**src/rtl/stack_unit_pkg.sv**
```systemverilog
// Shared definitions for the data stack: FSM state encoding, default
// sizing, and the stack-pointer width helper.
package stack_unit_pkg;

    localparam int unsigned DEFAULT_WIDTH = 8;
    localparam int unsigned DEFAULT_DEPTH = 64;

    typedef enum logic [1:0] {
        STK_IDLE,
        STK_WAIT,
        STK_BUBBLE
    } stack_state_t;

    // The stack pointer must represent 0..DEPTH inclusive, hence one extra bit.
    function automatic int unsigned sp_width(input int unsigned depth);
        return $clog2(depth) + 1;
    endfunction

endpackage

```
**src/rtl/stack_unit_if.sv**
```systemverilog
// Decode-side interface of the data stack: push/pop requests in, popped data,
// bubble/stall handshake and status flags out.
interface stack_unit_if #(
    parameter int unsigned WIDTH = 8
);

    logic             push;
    logic             pop;
    logic [WIDTH-1:0] push_data;
    logic [WIDTH-1:0] pop_data;
    logic             pop_bubble;
    logic             stall;
    logic             full;
    logic             empty;
    logic             overflow_err;
    logic             underflow_err;
    logic             protocol_err;

    // Decoder side: issues PSH/POP and consumes the popped value.
    modport master (
        output push, pop, push_data,
        input  pop_data, pop_bubble, stall, full, empty,
        input  overflow_err, underflow_err, protocol_err
    );

    // Stack side.
    modport slave (
        input  push, pop, push_data,
        output pop_data, pop_bubble, stall, full, empty,
        output overflow_err, underflow_err, protocol_err
    );

endinterface

```
**src/rtl/stack_ram.sv**
```systemverilog
// Single-port stack storage: synchronous write, registered read.
// Contents are not reset; only entries below sp are ever read back.
module stack_ram #(
    parameter int unsigned WIDTH = 8,
    parameter int unsigned DEPTH = 64
) (
    input  logic                     clk,
    input  logic                     we,
    input  logic [$clog2(DEPTH)-1:0] addr,
    input  logic [WIDTH-1:0]         din,
    output logic [WIDTH-1:0]         dout
);

    logic [WIDTH-1:0] mem [DEPTH];

    // Write on we; the read data register updates every cycle from addr.
    always_ff @(posedge clk) begin
        if (we) begin
            mem[addr] <= din;
        end
        dout <= mem[addr];
    end

endmodule

```
**src/rtl/stack_unit.sv**
```systemverilog
// Data stack backing PSH/POP. A pop reads the synchronous RAM, so the value
// reaches pop_data two cycles after the request; fetch/decode is stalled for
// that gap and pop_bubble pulses for one cycle when pop_data is valid.
module stack_unit
    import stack_unit_pkg::*;
#(
    parameter int unsigned WIDTH = DEFAULT_WIDTH,
    parameter int unsigned DEPTH = DEFAULT_DEPTH
) (
    input  logic        clk,
    input  logic        reset,
    stack_unit_if.slave bus
);

    localparam int unsigned AW  = $clog2(DEPTH);
    localparam int unsigned SPW = sp_width(DEPTH);
    localparam logic [SPW-1:0] SP_FULL = SPW'(DEPTH);

    stack_state_t     state, state_n;
    logic [SPW-1:0]   sp, sp_n, sp_dec;
    logic             zero_pending, zero_pending_n;
    logic [WIDTH-1:0] pop_data_q, pop_data_n;
    logic             ovf_q, ovf_n;
    logic             unf_q, unf_n;
    logic             prot_q, prot_n;

    logic             ram_we;
    logic [AW-1:0]    ram_addr;
    logic [WIDTH-1:0] ram_dout;

    stack_ram #(
        .WIDTH (WIDTH),
        .DEPTH (DEPTH)
    ) u_ram (
        .clk  (clk),
        .we   (ram_we),
        .addr (ram_addr),
        .din  (bus.push_data),
        .dout (ram_dout)
    );

    // State, stack pointer, pop data and sticky error flags.
    always_ff @(posedge clk) begin
        if (reset) begin
            state        <= STK_IDLE;
            sp           <= '0;
            zero_pending <= 1'b0;
            pop_data_q   <= '0;
            ovf_q        <= 1'b0;
            unf_q        <= 1'b0;
            prot_q       <= 1'b0;
        end else begin
            state        <= state_n;
            sp           <= sp_n;
            zero_pending <= zero_pending_n;
            pop_data_q   <= pop_data_n;
            ovf_q        <= ovf_n;
            unf_q        <= unf_n;
            prot_q       <= prot_n;
        end
    end

    // Next-state logic: requests are only looked at in IDLE; pop wins over push.
    always_comb begin
        state_n        = state;
        sp_n           = sp;
        zero_pending_n = zero_pending;
        pop_data_n     = pop_data_q;
        ovf_n          = ovf_q;
        unf_n          = unf_q;
        prot_n         = prot_q;
        ram_we         = 1'b0;
        sp_dec         = sp - SPW'(1);
        ram_addr       = sp[AW-1:0];

        case (state)
            STK_IDLE: begin
                if (bus.pop) begin
                    if (bus.push) begin
                        prot_n = 1'b1;
                    end
                    if (sp == '0) begin
                        unf_n          = 1'b1;
                        zero_pending_n = 1'b1;
                    end else begin
                        ram_addr = sp_dec[AW-1:0];
                        sp_n     = sp_dec;
                    end
                    state_n = STK_WAIT;
                end else if (bus.push) begin
                    if (sp == SP_FULL) begin
                        ovf_n = 1'b1;
                    end else begin
                        ram_we = 1'b1;
                        sp_n   = sp + SPW'(1);
                    end
                end
            end
            STK_WAIT: begin
                pop_data_n = zero_pending ? '0 : ram_dout;
                state_n    = STK_BUBBLE;
            end
            STK_BUBBLE: begin
                zero_pending_n = 1'b0;
                state_n        = STK_IDLE;
            end
            default: begin
                state_n = STK_IDLE;
            end
        endcase
    end

    // Output decode from registered state only; no input-to-output paths.
    always_comb begin
        bus.stall         = (state != STK_IDLE);
        bus.pop_bubble    = (state == STK_BUBBLE);
        bus.full          = (sp == SP_FULL);
        bus.empty         = (sp == '0);
        bus.pop_data      = pop_data_q;
        bus.overflow_err  = ovf_q;
        bus.underflow_err = unf_q;
        bus.protocol_err  = prot_q;
    end

endmodule

```
**src/flat_wrapper.sv**
```systemverilog
// flat-port wrapper written by rule: the top's interface ports become plain ports
module stack_unit_flat import stack_unit_pkg::*;
#(
    parameter int unsigned WIDTH = DEFAULT_WIDTH,
    parameter int unsigned DEPTH = DEFAULT_DEPTH
)
  (clk, reset, bus_push, bus_pop, bus_push_data, bus_pop_data, bus_pop_bubble, bus_stall, bus_full, bus_empty, bus_overflow_err, bus_underflow_err, bus_protocol_err);
  stack_unit_if #(.WIDTH(WIDTH)) bus_i ();
  input  logic clk;
  input  logic reset;
  input wire logic [$bits(bus_i.push)-1:0] bus_push;
  input wire logic [$bits(bus_i.pop)-1:0] bus_pop;
  input wire logic [$bits(bus_i.push_data)-1:0] bus_push_data;
  output wire logic [$bits(bus_i.pop_data)-1:0] bus_pop_data;
  output wire logic [$bits(bus_i.pop_bubble)-1:0] bus_pop_bubble;
  output wire logic [$bits(bus_i.stall)-1:0] bus_stall;
  output wire logic [$bits(bus_i.full)-1:0] bus_full;
  output wire logic [$bits(bus_i.empty)-1:0] bus_empty;
  output wire logic [$bits(bus_i.overflow_err)-1:0] bus_overflow_err;
  output wire logic [$bits(bus_i.underflow_err)-1:0] bus_underflow_err;
  output wire logic [$bits(bus_i.protocol_err)-1:0] bus_protocol_err;
  assign bus_i.push = bus_push;
  assign bus_i.pop = bus_pop;
  assign bus_i.push_data = bus_push_data;
  assign bus_pop_data = bus_i.pop_data;
  assign bus_pop_bubble = bus_i.pop_bubble;
  assign bus_stall = bus_i.stall;
  assign bus_full = bus_i.full;
  assign bus_empty = bus_i.empty;
  assign bus_overflow_err = bus_i.overflow_err;
  assign bus_underflow_err = bus_i.underflow_err;
  assign bus_protocol_err = bus_i.protocol_err;
  stack_unit #(.WIDTH(WIDTH), .DEPTH(DEPTH)) u_core (.clk(clk), .reset(reset), .bus(bus_i));
endmodule
```
**config.mk**
```make
export PLATFORM = ihp-sg13g2
export DESIGN_NAME = stack_unit_flat
export DESIGN_NICKNAME = d
export VERILOG_FILES = /design/src/rtl/stack_unit_pkg.sv /design/src/rtl/stack_unit_if.sv /design/src/rtl/stack_ram.sv /design/src/rtl/stack_unit.sv /design/src/flat_wrapper.sv
export SDC_FILE = /design/constraint.sdc
export NUM_CORES = 1
export LEC_CHECK = 0
export BUFFER_PORTS_ARGS = -buffer_cell sg13g2_buf_4
export CORE_MARGIN = 22
export CORE_UTILIZATION = 45
export CTS_CLUSTER_DIAMETER = 50
export DETAILED_ROUTE_END_ITERATION = 12
export PLACE_DENSITY = 0.68
export REMOVE_ABC_BUFFERS = 1
export SLEW_MARGIN = 20
export SYNTH_ARGS = -nofsm -noshare
export SYNTH_HDL_FRONTEND = slang
export SYNTH_SLANG_ARGS = --single-unit
```
**constraint.sdc**
```tcl
create_clock -name clk -period 2.05 [get_ports clk]
set_input_delay 0.41 -clock clk [delete_from_list [all_inputs] [get_ports clk]]
set_output_delay 0.41 -clock clk [all_outputs]
set_load 0.02 [all_outputs]
```
==> results of run 1 <==
-- cells in the mapped netlist (8+ instances only) --
cell type,number,area share (%)
a21oi_1,58,1.0
buf_8,10,0.47
buf_2,84,1.5
o21ai_1,56,1.0
nand2b_1,34,0.61
and3_1,16,0.40
inv_1,46,0.50
and4_1,25,0.72
nor3_1,29,0.52
mux2_1,631,23
dfrbpq_1,541,52
nand4_1,69,1.5
nor2_1,79,1.1
and2_1,46,0.83
xnor2_1,8,0.23
nand3_1,60,1.1
buf_1,140,2.0
a22oi_1,229,4.9
a221oi_1,33,0.95
nor2b_1,14,0.25
buf_4,66,1.9
nor4_1,14,0.30
or3_1,8,0.20
nand2_1,118,1.7
nand3b_1,11,0.28
a21o_1,13,0.33
-- metrics by stage --
| step | cells | hold slack (ns) | worst slack, ns |
|---|---|---|---|
| global route | 3382 | 0.1386 | -0.02337 |
| global placement | 3210 | 0.2728 | -0.1450 |
| detailed placement | 3210 | 0.2825 | -0.1831 |
| finish | 3382 | 0.2224 | 0.02283 |
| floorplan | 2700 | 0.2706 | -3.316 |
| CTS | 3371 | 0.1759 | 0.01449 |
-- power by group --
group,switching [mW],internal (mW)
clock,3.84,8.78
sequential,0.820,16.6
combinational,4.59,3.29
-- cell families after synthesis --
family                 after synthesis
flip-flops                         541
XOR/XNOR                             8
multiplexers                       632
other                                1
AND/OR/NAND/NOR                    540
buffers and inverters              349
AO/OA/AOI/OAI                      389
-- worst paths after layout --
| path | slack [ns] | start | end | cells after the start |
|---|---|---|---|---|
| worst max-delay path | 0.02 | u_core.sp[0] | u_core.u_ram.dout[6] | 10 |
| worst min-delay path | 0.22 | reset | u_core.bus.pop_data[6] | 2 |
| worst max register to register | 0.02 | u_core.sp[0] | u_core.u_ram.dout[6] | 10 |
| worst min register to register | 0.29 | u_core.bus.pop_data[6] | u_core.bus.pop_data[6] | 2 |
-- area by class of cell --
| cell class | count | area, um^2 | share of cell area (%) |
|---|---|---|---|
| Timing Repair Buffer | 523 | 5514 | 8.768 |
| Multi-Input combinational cell | 1569 | 20830 | 33.13 |
| Clock inverter | 30 | 239.5 | 0.3809 |
| Clock buffer | 129 | 5590 | 8.889 |
| Sequential cell | 541 | 26510 | 42.15 |
| Tie cell | 541 | 3926 | 6.244 |
| Inverter | 49 | 275.8 | 0.4386 |
-- sequential cells by signal, indices dropped and copies added (netlist names), 2 cells and up --
| name | count |
|---|---|
| u_core.bus.pop_data | 8 |
| u_core.sp | 7 |
| u_core.state | 2 |
| u_core.u_ram.dout | 8 |
| u_core.u_ram.mem | 512 |
-- worst register-to-register path, stage delays in order, from the launching register on --
cell and delay (ns):
dfrbpq_2 0.23, buf_2 0.14, nand2b_2 0.13, nor2_2 0.06, buf_1 0.09, nor3_1 0.51
buf_1 0.29, a221oi_1 0.14, nand4_1 0.09, a221oi_1 0.14, nand4_1 0.09
-- timing repair --
action                                  in CTS  in global routing
gates resized for setup                      6                 28
hold buffers                                 0                  0
pin swaps                                    3                 19
endpoints found under the setup margin      40                274
setup buffers                                2                 11
-- layer usage --
layer / vias to the layer above / part of all wire (%) / track usage (%)
Metal2: 10650 / 46 / 26.99
Metal4: 80 / 8.8 / 1.619
Metal3: 1215 / 45 / 18.98
Metal1: 10600 / - / -
Metal5: - / 0.69 / 0.2084
==> run summary, run 1 <==
final count of hold timing violations: 0
Syn Std Cell Area: 50530 um^2
maxcap violations: 0
Antenna Nets Post-Route: 0
Worst-path clk slew: 0.02 ns
failing checks: max-fanout violations
Tcrit/Tclk final: 98.89%
Port Buffer Count: 26
# setup viols final: 0
Metal2 WL: 59.99 mm
Worst VDD drop: 15.81 mV
simple-gate share of the synthesized area: 9.897%
worst skew pair latency: 0.35 ns
post-synthesis xor/xnor area fraction: 0.2298%
sequential area share after synthesis: 52.46%
relative slew slack: 73.75%
setup TNS: 0 ns
Detailed Routing Iterations Pass 1: 5
status: finished with violations
FF+latch count, synth: 541
number of I/O pins: 27
CP Capture Type: register
clock buffer count from CTS: 102
prevailing post-synth register cell: dfrbpq_1
Final Core Density: 56.51%
Layout Nets: 3339
width of the chip: 379.1 um
ratio of cells with drive above 1 in the final layout: 12.74%
Max Slew Vio Count: 0
die area: 143700 um^2
total grt overflow: 0
Routed WL: 130.7 mm
Worst Tran Pin Value: 0.6582 ns
Initial Utilization: 45.41%
Leak Pwr: 3512 nW
clk sinks: 541
leading cell types in the layout, fill and taps excluded: mux2_1, tiehi, dfrbpq_1
PwrDens: 603.8 nW/um^2
Crit Path Category: register to register
Vert. Die Dim: 379.1 um
Setup Skew: 0.01606 ns
depth of the CTS H-tree: 4
slowest stage delay, CP: 0.51 ns
most common cell after layout, fill and taps aside: mux2_1
TritonCTS clock tree: done
wire length on Metal3: 58.26 mm
final instance area: 62890 um^2
GRT Overall Usage: 11.72%
routed vias: 22540
DP HPWL: 98.42 mm
Gate Count Post-Synth: 2460
post-route minimum period: 2.027 ns
Critical Path RT: 2.27 ns
Area Growth Syn to Fin: 24.44%
tap cells: 0
pins over their fanout limit: 1
DP Area: 56800 um^2
Metal4 WL: 11.51 mm
vias in the first global route: 23000
n_diodes: 0
via/cell ratio: 6.664
average size of a mapped cell: 20.54 um^2
fill count: 5572
hold crit path type: input pin to register
proportion of synthesized area in mux cells: 22.74%
largest family of logic cells by synthesized area: multiplexers
DRC: 0
Final Total Pwr: 37.97 mW
gpl congestion: 0.5620
slowest CP cell: nor3_1
core area: 111300 um^2
Initial DRC Count: 1845
initial antenna violation count: 0
crit-path leading delay family: simple AND/OR/NAND/NOR gates
crit-path max FO: 7
Achievable Freq: 493.3 MHz
clk buf depth: 3
YS warnings: 1
Netlist cell types: 35
first-pass GRT wire length: 188.5 mm
worst path buffer plus inverter count: 3
unrepaired setup endpoints after global routing: true
worst path arrival time: 2.24 ns
crit-path cells: buf_2, nand2b_2, nor2_2, buf_1, nor3_1, buf_1, a221oi_1, nand4_1, a221oi_1, nand4_1
Root Driver: buf_16
largest net degree at the start of global routing: 17
compound-gate portion of the synthesized area: 8.239%
Worst Setup Start Kind: register
wire length per cell: 38.63 um
row count: 88
No activity file was read; power rests on OpenSTA's default activity.
==> run 2, diff against run 1 <==
--- a/config.mk
+++ b/config.mk
@@ -5,6 +5,7 @@
 export SDC_FILE = /design/constraint.sdc
 export NUM_CORES = 1
 export LEC_CHECK = 0
+export ABC_AREA = 1
 export BUFFER_PORTS_ARGS = -buffer_cell sg13g2_buf_4
 export CORE_MARGIN = 22
 export CORE_UTILIZATION = 45
==> run summary, run 2 <==
Synth area leader: dfrbpq_1
Layout Nets: 4197 (+26%)
tap cells: 0 (unchanged)
most common cell after layout, fill and taps aside: nand2_1
DRC: 0 (unchanged)
PwrDens: 576.5 nW/um^2 (-4.5%)
average size of a mapped cell: 15.51 um^2 (-25%)
Setup Skew: 0.008228 ns (-0.007834 ns)
number of flip-flops in the largest register: 512 (unchanged)
sequential area share after synthesis: 53.45% (+0.99 points)
clk sinks: 541 (unchanged)
Reg with most FFs: u_core.u_ram.mem
maxcap violations: 0 (unchanged)
setup TNS: 0 ns (unchanged)
pins over their fanout limit: 1 (unchanged)
DP HPWL: 81.86 mm (-17%)
clk buf depth: 3 (unchanged)
r2r startpoint: u_core.state[0]
GRT Overall Usage: 9.820% (-1.9 points)
top cells by count, synth: nand2_1, dfrbpq_1, o21ai_1, nand3_1, nor2_1
leading cell types in the layout, fill and taps excluded: nand2_1, tiehi, dfrbpq_1
YS warnings: 1 (unchanged)
final count of hold timing violations: 0 (unchanged)
first-pass GRT wire length: 163.3 mm (-13%)
Leak Pwr: 3295 nW (-6.2%)
DP Area: 56280 um^2 (-0.92%)
Crit Path Category: register to register
Max Slew Vio Count: 0 (unchanged)
slowest stage delay, CP: 0.18 ns (-0.33 ns)
share of the synthesized area in the top cell type: 53.45% (+0.99 points)
FF+latch count, synth: 541 (unchanged)
Root Driver: buf_16
slowest CP cell: dfrbpq_1
Worst R2R End: u_core.u_ram.dout[3]
Reg area: 26510 um^2 (about the same)
die area: 141300 um^2 (-1.7%)
# setup viols final: 0 (unchanged)
failing checks: max-fanout violations
Achievable Freq: 504.6 MHz (+2.3%)
TritonCTS clock tree: done
ratio of cells with drive above 1 in the final layout: 17.09% (+4.3 points)
via/cell ratio: 5.584 (-16%)
Initial DRC Count: 1384 (-25%)
Worst-path clk slew: 0.02 ns (about the same)
Hold Path Sink: u_core.bus.protocol_err
n_diodes: 0 (unchanged)
worst skew pair latency: 0.34 ns (about the same)
Area Growth Syn to Fin: 28.57%
Vert. Die Dim: 376.0 um (-0.83%)
worst hold margin: 0.2191 ns (-0.003225 ns)
total grt overflow: 0 (unchanged)
crit-path cells: inv_1, nand2_2, nor2_2, buf_8, nand2_2, nand2_1, nand2b_2, buf_2, buf_8, buf_8, buf_4, buf_2, nand3_1, nand2_1, nor2_1, nand2_2, nand2_2, nand2_2, nor2_2, nand2_1
Worst Setup Start Kind: register
relative slew slack: 84.91% (+11 points)
routed vias: 23720 (+5.2%)
Final Core Density: 58.45% (+1.9 points)
width of the chip: 376.0 um (-0.83%)
Critical Path RT: 2.27 ns (about the same)
gpl congestion: 0.4788 (-15%)
Routed WL: 108.4 mm (-17%)
Multi-input gate area: 19100 um^2 (-8.3%)
Port Buffer Count: 26 (unchanged)
Hold Crit Start: reset
fill count: 5745 (+3.1%)
Area contributors post-synth: dfrbpq_1, nand2_1, o21ai_1
hold_buf cts: 0 (unchanged)
status: finished with violations
r2r setup slk: 0.07 ns (+0.05 ns)
Syn Std Cell Area: 49590 um^2 (-1.9%)
Tcrit/Tclk final: 96.67% (-2.2 points)
Initial Utilization: 45.46% (+0.056 points)
clock buffer count from CTS: 104 (+2.0%)
final instance area: 63760 um^2 (+1.4%)
Netlist cell types: 28 (-20%)
Gate Count Post-Synth: 3198 (+30%)
R2R depth: 20 (+10)
prevailing post-synth register cell: dfrbpq_1
hold crit path type: input pin to register
vias in the first global route: 23550 (+2.4%)
Detailed Routing Iterations Pass 1: 5 (unchanged)
core area: 109100 um^2 (-2.0%)
Worst setup startpoint: u_core.state[0]
row count: 87 (-1.1%)
worst hold stages: 2 (unchanged)
number of I/O pins: 27 (unchanged)
largest net degree at the start of global routing: 17 (unchanged)
most frequent cell after synthesis: nand2_1
Worst VDD drop: 19.82 mV (+25%)
Antenna Nets Post-Route: 0 (unchanged)
wire length per cell: 25.51 um (-34%)
worst path arrival time: 2.20 ns (-0.04 ns)
crit-path most repeated cell: nand2_2
Worst Tran Pin Value: 0.3783 ns (-0.2798 ns)
initial antenna violation count: 1 (+1)
post-route minimum period: 1.982 ns (-0.04537 ns)
CP Capture Type: register
crit-path max FO: 8 (+1)
depth of the CTS H-tree: 4 (unchanged)
unrepaired setup endpoints after global routing: true
run 2: cell types whose count changed after synthesis, sizes merged, moves of 16 or more:
cell / before / now
o21ai: 56 / 408
nand2b: 34 / 2
nand3: 60 / 352
mux2: 631 / 0
nor2: 84 / 323
a221oi: 33 / 2
and4: 25 / 0
a22oi: 229 / 5
nand2: 124 / 1035
and2: 46 / 0
and3: 16 / 0
nand4: 69 / 1
a21oi: 58 / 141
nor3: 31 / 9
run 2: critical path, delay by kind of cell, from the launching register on:
family	cells	cell delay, ns
and+or+nand+nor	13	0.99
buffers and inverters	7	0.68
DFF	1	0.18
run 2: cell type report:
cell class	count	area share [%]
clock inverter	43	0.4696
inverter	61	0.5919
tie	541	6.158
timing repair buffer	648	12.62
sequential	541	41.57
clock buffer	126	8.623
multi-input combinational	2288	29.96
run 2: worst max path at each step:
stage | slack, ns | depth (start not counted) | to
2_1_floorplan | -3.39 | 14 | u_core.u_ram.dout[6]
3_3_place_gp | -0.31 | 19 | u_core.u_ram.dout[3]
3_5_place_dp | -0.46 | 20 | u_core.u_ram.dout[3]
4_1_cts | -0.002 | 21 | u_core.u_ram.dout[3]
5_1_grt | -0.10 | 19 | u_core.u_ram.dout[2]
6_report | 0.07 | 20 | u_core.u_ram.dout[3]
run 2: per-stage QoR:
stage	power, mW	instances	setup WS, ns
2_1_floorplan	20.50	3431	-3.389
3_3_place_gp	23.56	4038	-0.3068
3_5_place_dp	23.71	4039	-0.4588
4_1_cts	36.23	4215	-0.002278
5_1_grt	37.97	4248	-0.1008
6_report	36.75	4248	0.06821
run 2: cells by family (layout without fill, tap and decap cells):
group | Yosys count | after routing | synth area share, %
AO/OA/AOI/OAI | 556 | 556 | 10.22
XOR/XNOR | 4 | 4 | 0.1171
buffers and inverters | 368 | 878 | 9.341
flip-flops | 541 | 541 | 53.45
other | 1 | 541 | 0.01464
AND/OR/NAND/NOR | 1728 | 1728 | 26.86
run 2: what timing repair did:
| action | 4_1_cts | 5_1_grt |
|---|---|---|
| pin swaps | 2 | 38 |
| resized for setup | 20 | 259 |
| setup buffers | 7 | 38 |
| endpoints found under the setup margin | 74 | 469 |
run 2: where the power goes:
part	switching, mW	internal, mW	total [mW]
Clock	3.80	8.65	12.5
Combinational	3.61	2.70	6.31
Sequential	0.766	17.2	18.0
Total	8.18	28.6	36.8
run 2: layer usage:
| layer | vias to the layer above | GRT usage [%] | routed length, um |
|---|---|---|---|
| Metal2 | 10810 | 23.23 | 54520 |
| Metal3 | 596 | 16.39 | 49020 |
| Metal5 | - | 0 | 41 |
| Metal1 | 12310 | - | - |
| Metal4 | 6 | 0.3301 | 4768 |
==> run 3, diff against run 2 <==
--- a/config.mk
+++ b/config.mk
@@ -11,6 +11,7 @@
 export CORE_UTILIZATION = 45
 export CTS_CLUSTER_DIAMETER = 50
 export DETAILED_ROUTE_END_ITERATION = 12
+export GPL_TIMING_DRIVEN = 0
 export PLACE_DENSITY = 0.68
 export REMOVE_ABC_BUFFERS = 1
 export SLEW_MARGIN = 20
==> run summary, run 3 (same netlist as run 2, synthesis figures left out) <==
initial antenna violation count: 0 (-1)
status: finished with violations
Crit Path Category: register to register
depth of the CTS H-tree: 4 (unchanged)
Port Buffer Count: 26 (unchanged)
leading cell types in the layout, fill and taps excluded: nand2_1, tiehi, dfrbpq_1
TritonCTS clock tree: done
wire length on Metal3: 57.94 mm (+18%)
relative slew slack: 84.81% (-0.098 points)
Detailed Routing Iterations Pass 1: 5 (unchanged)
crit-path max FO: 8 (unchanged)
CP Capture Type: register
via/cell ratio: 6.251 (+12%)
Metal4 WL: 16.43 mm (+240%)
# setup viols final: 462 (+462)
worst path arrival time: 2.53 ns (+0.33 ns)
Reg with most FFs: u_core.u_ram.mem
worst path buffer plus inverter count: 7 (unchanged)
Vert. Die Dim: 376.0 um (unchanged)
maxcap violations: 0 (unchanged)
tap cells: 0 (unchanged)
number of flip-flops in the largest register: 512 (unchanged)
worst hold margin: 0.2218 ns (+0.002681 ns)
final count of hold timing violations: 0 (unchanged)
Leak Pwr: 3187 nW (-3.3%)
slowest stage delay, CP: 0.19 ns (about the same)
worst slack, placed: -2.207 ns (-1.748 ns)
Worst VDD drop: 12.04 mV (-39%)
worst setup margin: -0.2537 ns (-0.3219 ns)
crit-path leading delay family: simple AND/OR/NAND/NOR gates
Worst Tran Pin Value: 0.3808 ns (+0.002465 ns)
Initial Utilization: 45.46% (unchanged)
setup TNS: -50.29 ns (-50.29 ns)
die area: 141300 um^2 (unchanged)
routed vias: 27030 (+14%)
failing checks: max-fanout violations, negative setup slack
clock buffer count from CTS: 100 (-3.8%)
wire length per cell: 32.76 um (+28%)
core area: 109100 um^2 (unchanged)
GRT Overall Usage: 10.75% (+0.93 points)
Worst-path clk slew: 0.03 ns (about the same)
Achievable Freq: 434.1 MHz (-14%)
Root Driver: buf_16
ratio of cells with drive above 1 in the final layout: 26.16% (+9.1 points)
post-route minimum period: 2.304 ns (+0.3219 ns)
Tcrit/Tclk final: 112.4% (+16 points)
DRC: 0 (unchanged)
Layout Nets: 4276 (+1.9%)
Metal2 WL: 66.83 mm (+23%)
Antenna Nets Post-Route: 0 (unchanged)
worst skew pair latency: 0.34 ns (about the same)
Final Core Density: 63.94% (+5.5 points)
PwrDens: 560.0 nW/um^2 (-2.9%)
hold crit path type: input pin to register
clk buf depth: 3 (unchanged)
Setup Skew: 0.01008 ns (+0.001850 ns)
clk sinks: 541 (unchanged)
largest net degree at the start of global routing: 17 (unchanged)
number of I/O pins: 27 (unchanged)
first-pass GRT wire length: 176.5 mm (+8.1%)
gpl congestion: 0.4709 (-1.6%)
most common cell after layout, fill and taps aside: nand2_1
Max Slew Vio Count: 0 (unchanged)
unrepaired setup endpoints after global routing: true
Worst Setup Start Kind: register
pins over their fanout limit: 1 (unchanged)
Area Growth Syn to Fin: 40.65%
r2r setup slk: -0.25 ns (-0.32 ns)
width of the chip: 376.0 um (unchanged)
Initial DRC Count: 2533 (+83%)
slowest CP cell: dfrbpq_2
n_diodes: 0 (unchanged)
DP HPWL: 83.54 mm (+2.1%)
total grt overflow: 0 (unchanged)
hold_buf cts: 0 (unchanged)
vias in the first global route: 23750 (+0.88%)
row count: 87 (unchanged)
Routed WL: 141.6 mm (+31%)
Critical Path RT: 2.28 ns (about the same)
crit-path cells: nor2_2, nand3_1, nor2b_2, nand3_1, buf_4, buf_1, nand3_1, nand2_2, buf_1, buf_2, nor2_2, buf_2, buf_8, buf_2, nand3_1, nand2_1, nor2_2, nand2_2, nand2_1, nand2_2, nor2_2, nand2_2
-- run 3: changes by cell type in the layout (fill, tap and decap cells not counted), sizes merged --
cell / previous run / this run
buf: 774 / 857
inv: 104 / 97
-- run 3: what timing repair did --
item                       4_1_cts  5_1_grt
pin swaps                       66      131
resized for setup              694      773
gates cloned                     0        0
setup buffers                  117      218
setup endpoints to repair      520      516
-- run 3: layer usage --
| metal | vias to the layer above | share of wire (%) | GRT usage (%) |
|---|---|---|---|
| Metal1 | 12490 | - | - |
| Metal2 | 12590 | 47 | 25.28 |
| Metal3 | 1880 | 41 | 17.59 |
| Metal4 | 67 | 12 | 0.9397 |
| Metal5 | - | 0.31 | 0 |
-- run 3: power by group --
part           switching [mW]  internal [mW]
Clock                    4.00           8.68
Combinational            4.67           3.63
Sequential              0.851           17.2
Total                    9.52           29.5
-- run 3: worst register-to-register path, stage by stage, from the launching register on --
cell and delay (ns):
dfrbpq_2 0.19, nor2_2 0.10, nand3_1 0.17, nor2b_2 0.08, nand3_1 0.09, buf_4 0.10, buf_1 0.08, nand3_1 0.06
nand2_2 0.09, buf_1 0.11, buf_2 0.09, nor2_2 0.09, buf_2 0.11, buf_8 0.08, buf_2 0.16, nand3_1 0.17
nand2_1 0.12, nor2_2 0.08, nand2_2 0.04, nand2_1 0.06, nand2_2 0.05, nor2_2 0.05, nand2_2 0.04
-- run 3: path summary, 6_finish.rpt --
| check | startpoint | end | cells past startpoint |
|---|---|---|---|
| min reg2reg | u_core.u_ram.mem[18][5] | u_core.u_ram.mem[18][5] | 2 |
| min | reset | u_core.bus.protocol_err | 2 |
| max reg2reg | u_core.sp[1] | u_core.u_ram.dout[2] | 22 |
| max | u_core.sp[1] | u_core.u_ram.dout[2] | 22 |
-- run 3: area by class of cell --
class / instances / area, um^2
timing repair buffer: 731 / 12710
sequential: 541 / 26510
clock buffer: 126 / 5519
inverter: 61 / 401.0
multi-input combinational: 2288 / 20410
clock inverter: 36 / 266.7
fill: 4790 / 39330
tie: 541 / 3926
-- run 3: through the flow --
step	power, mW	cell area, um^2	instances
after floorplan	20.50	49230	3431
after global placement	21.46	49610	3457
after detailed placement	22.78	52460	3850
after CTS	36.55	62340	4116
after global routing	40.02	69750	4324
final	39.06	69750	4324
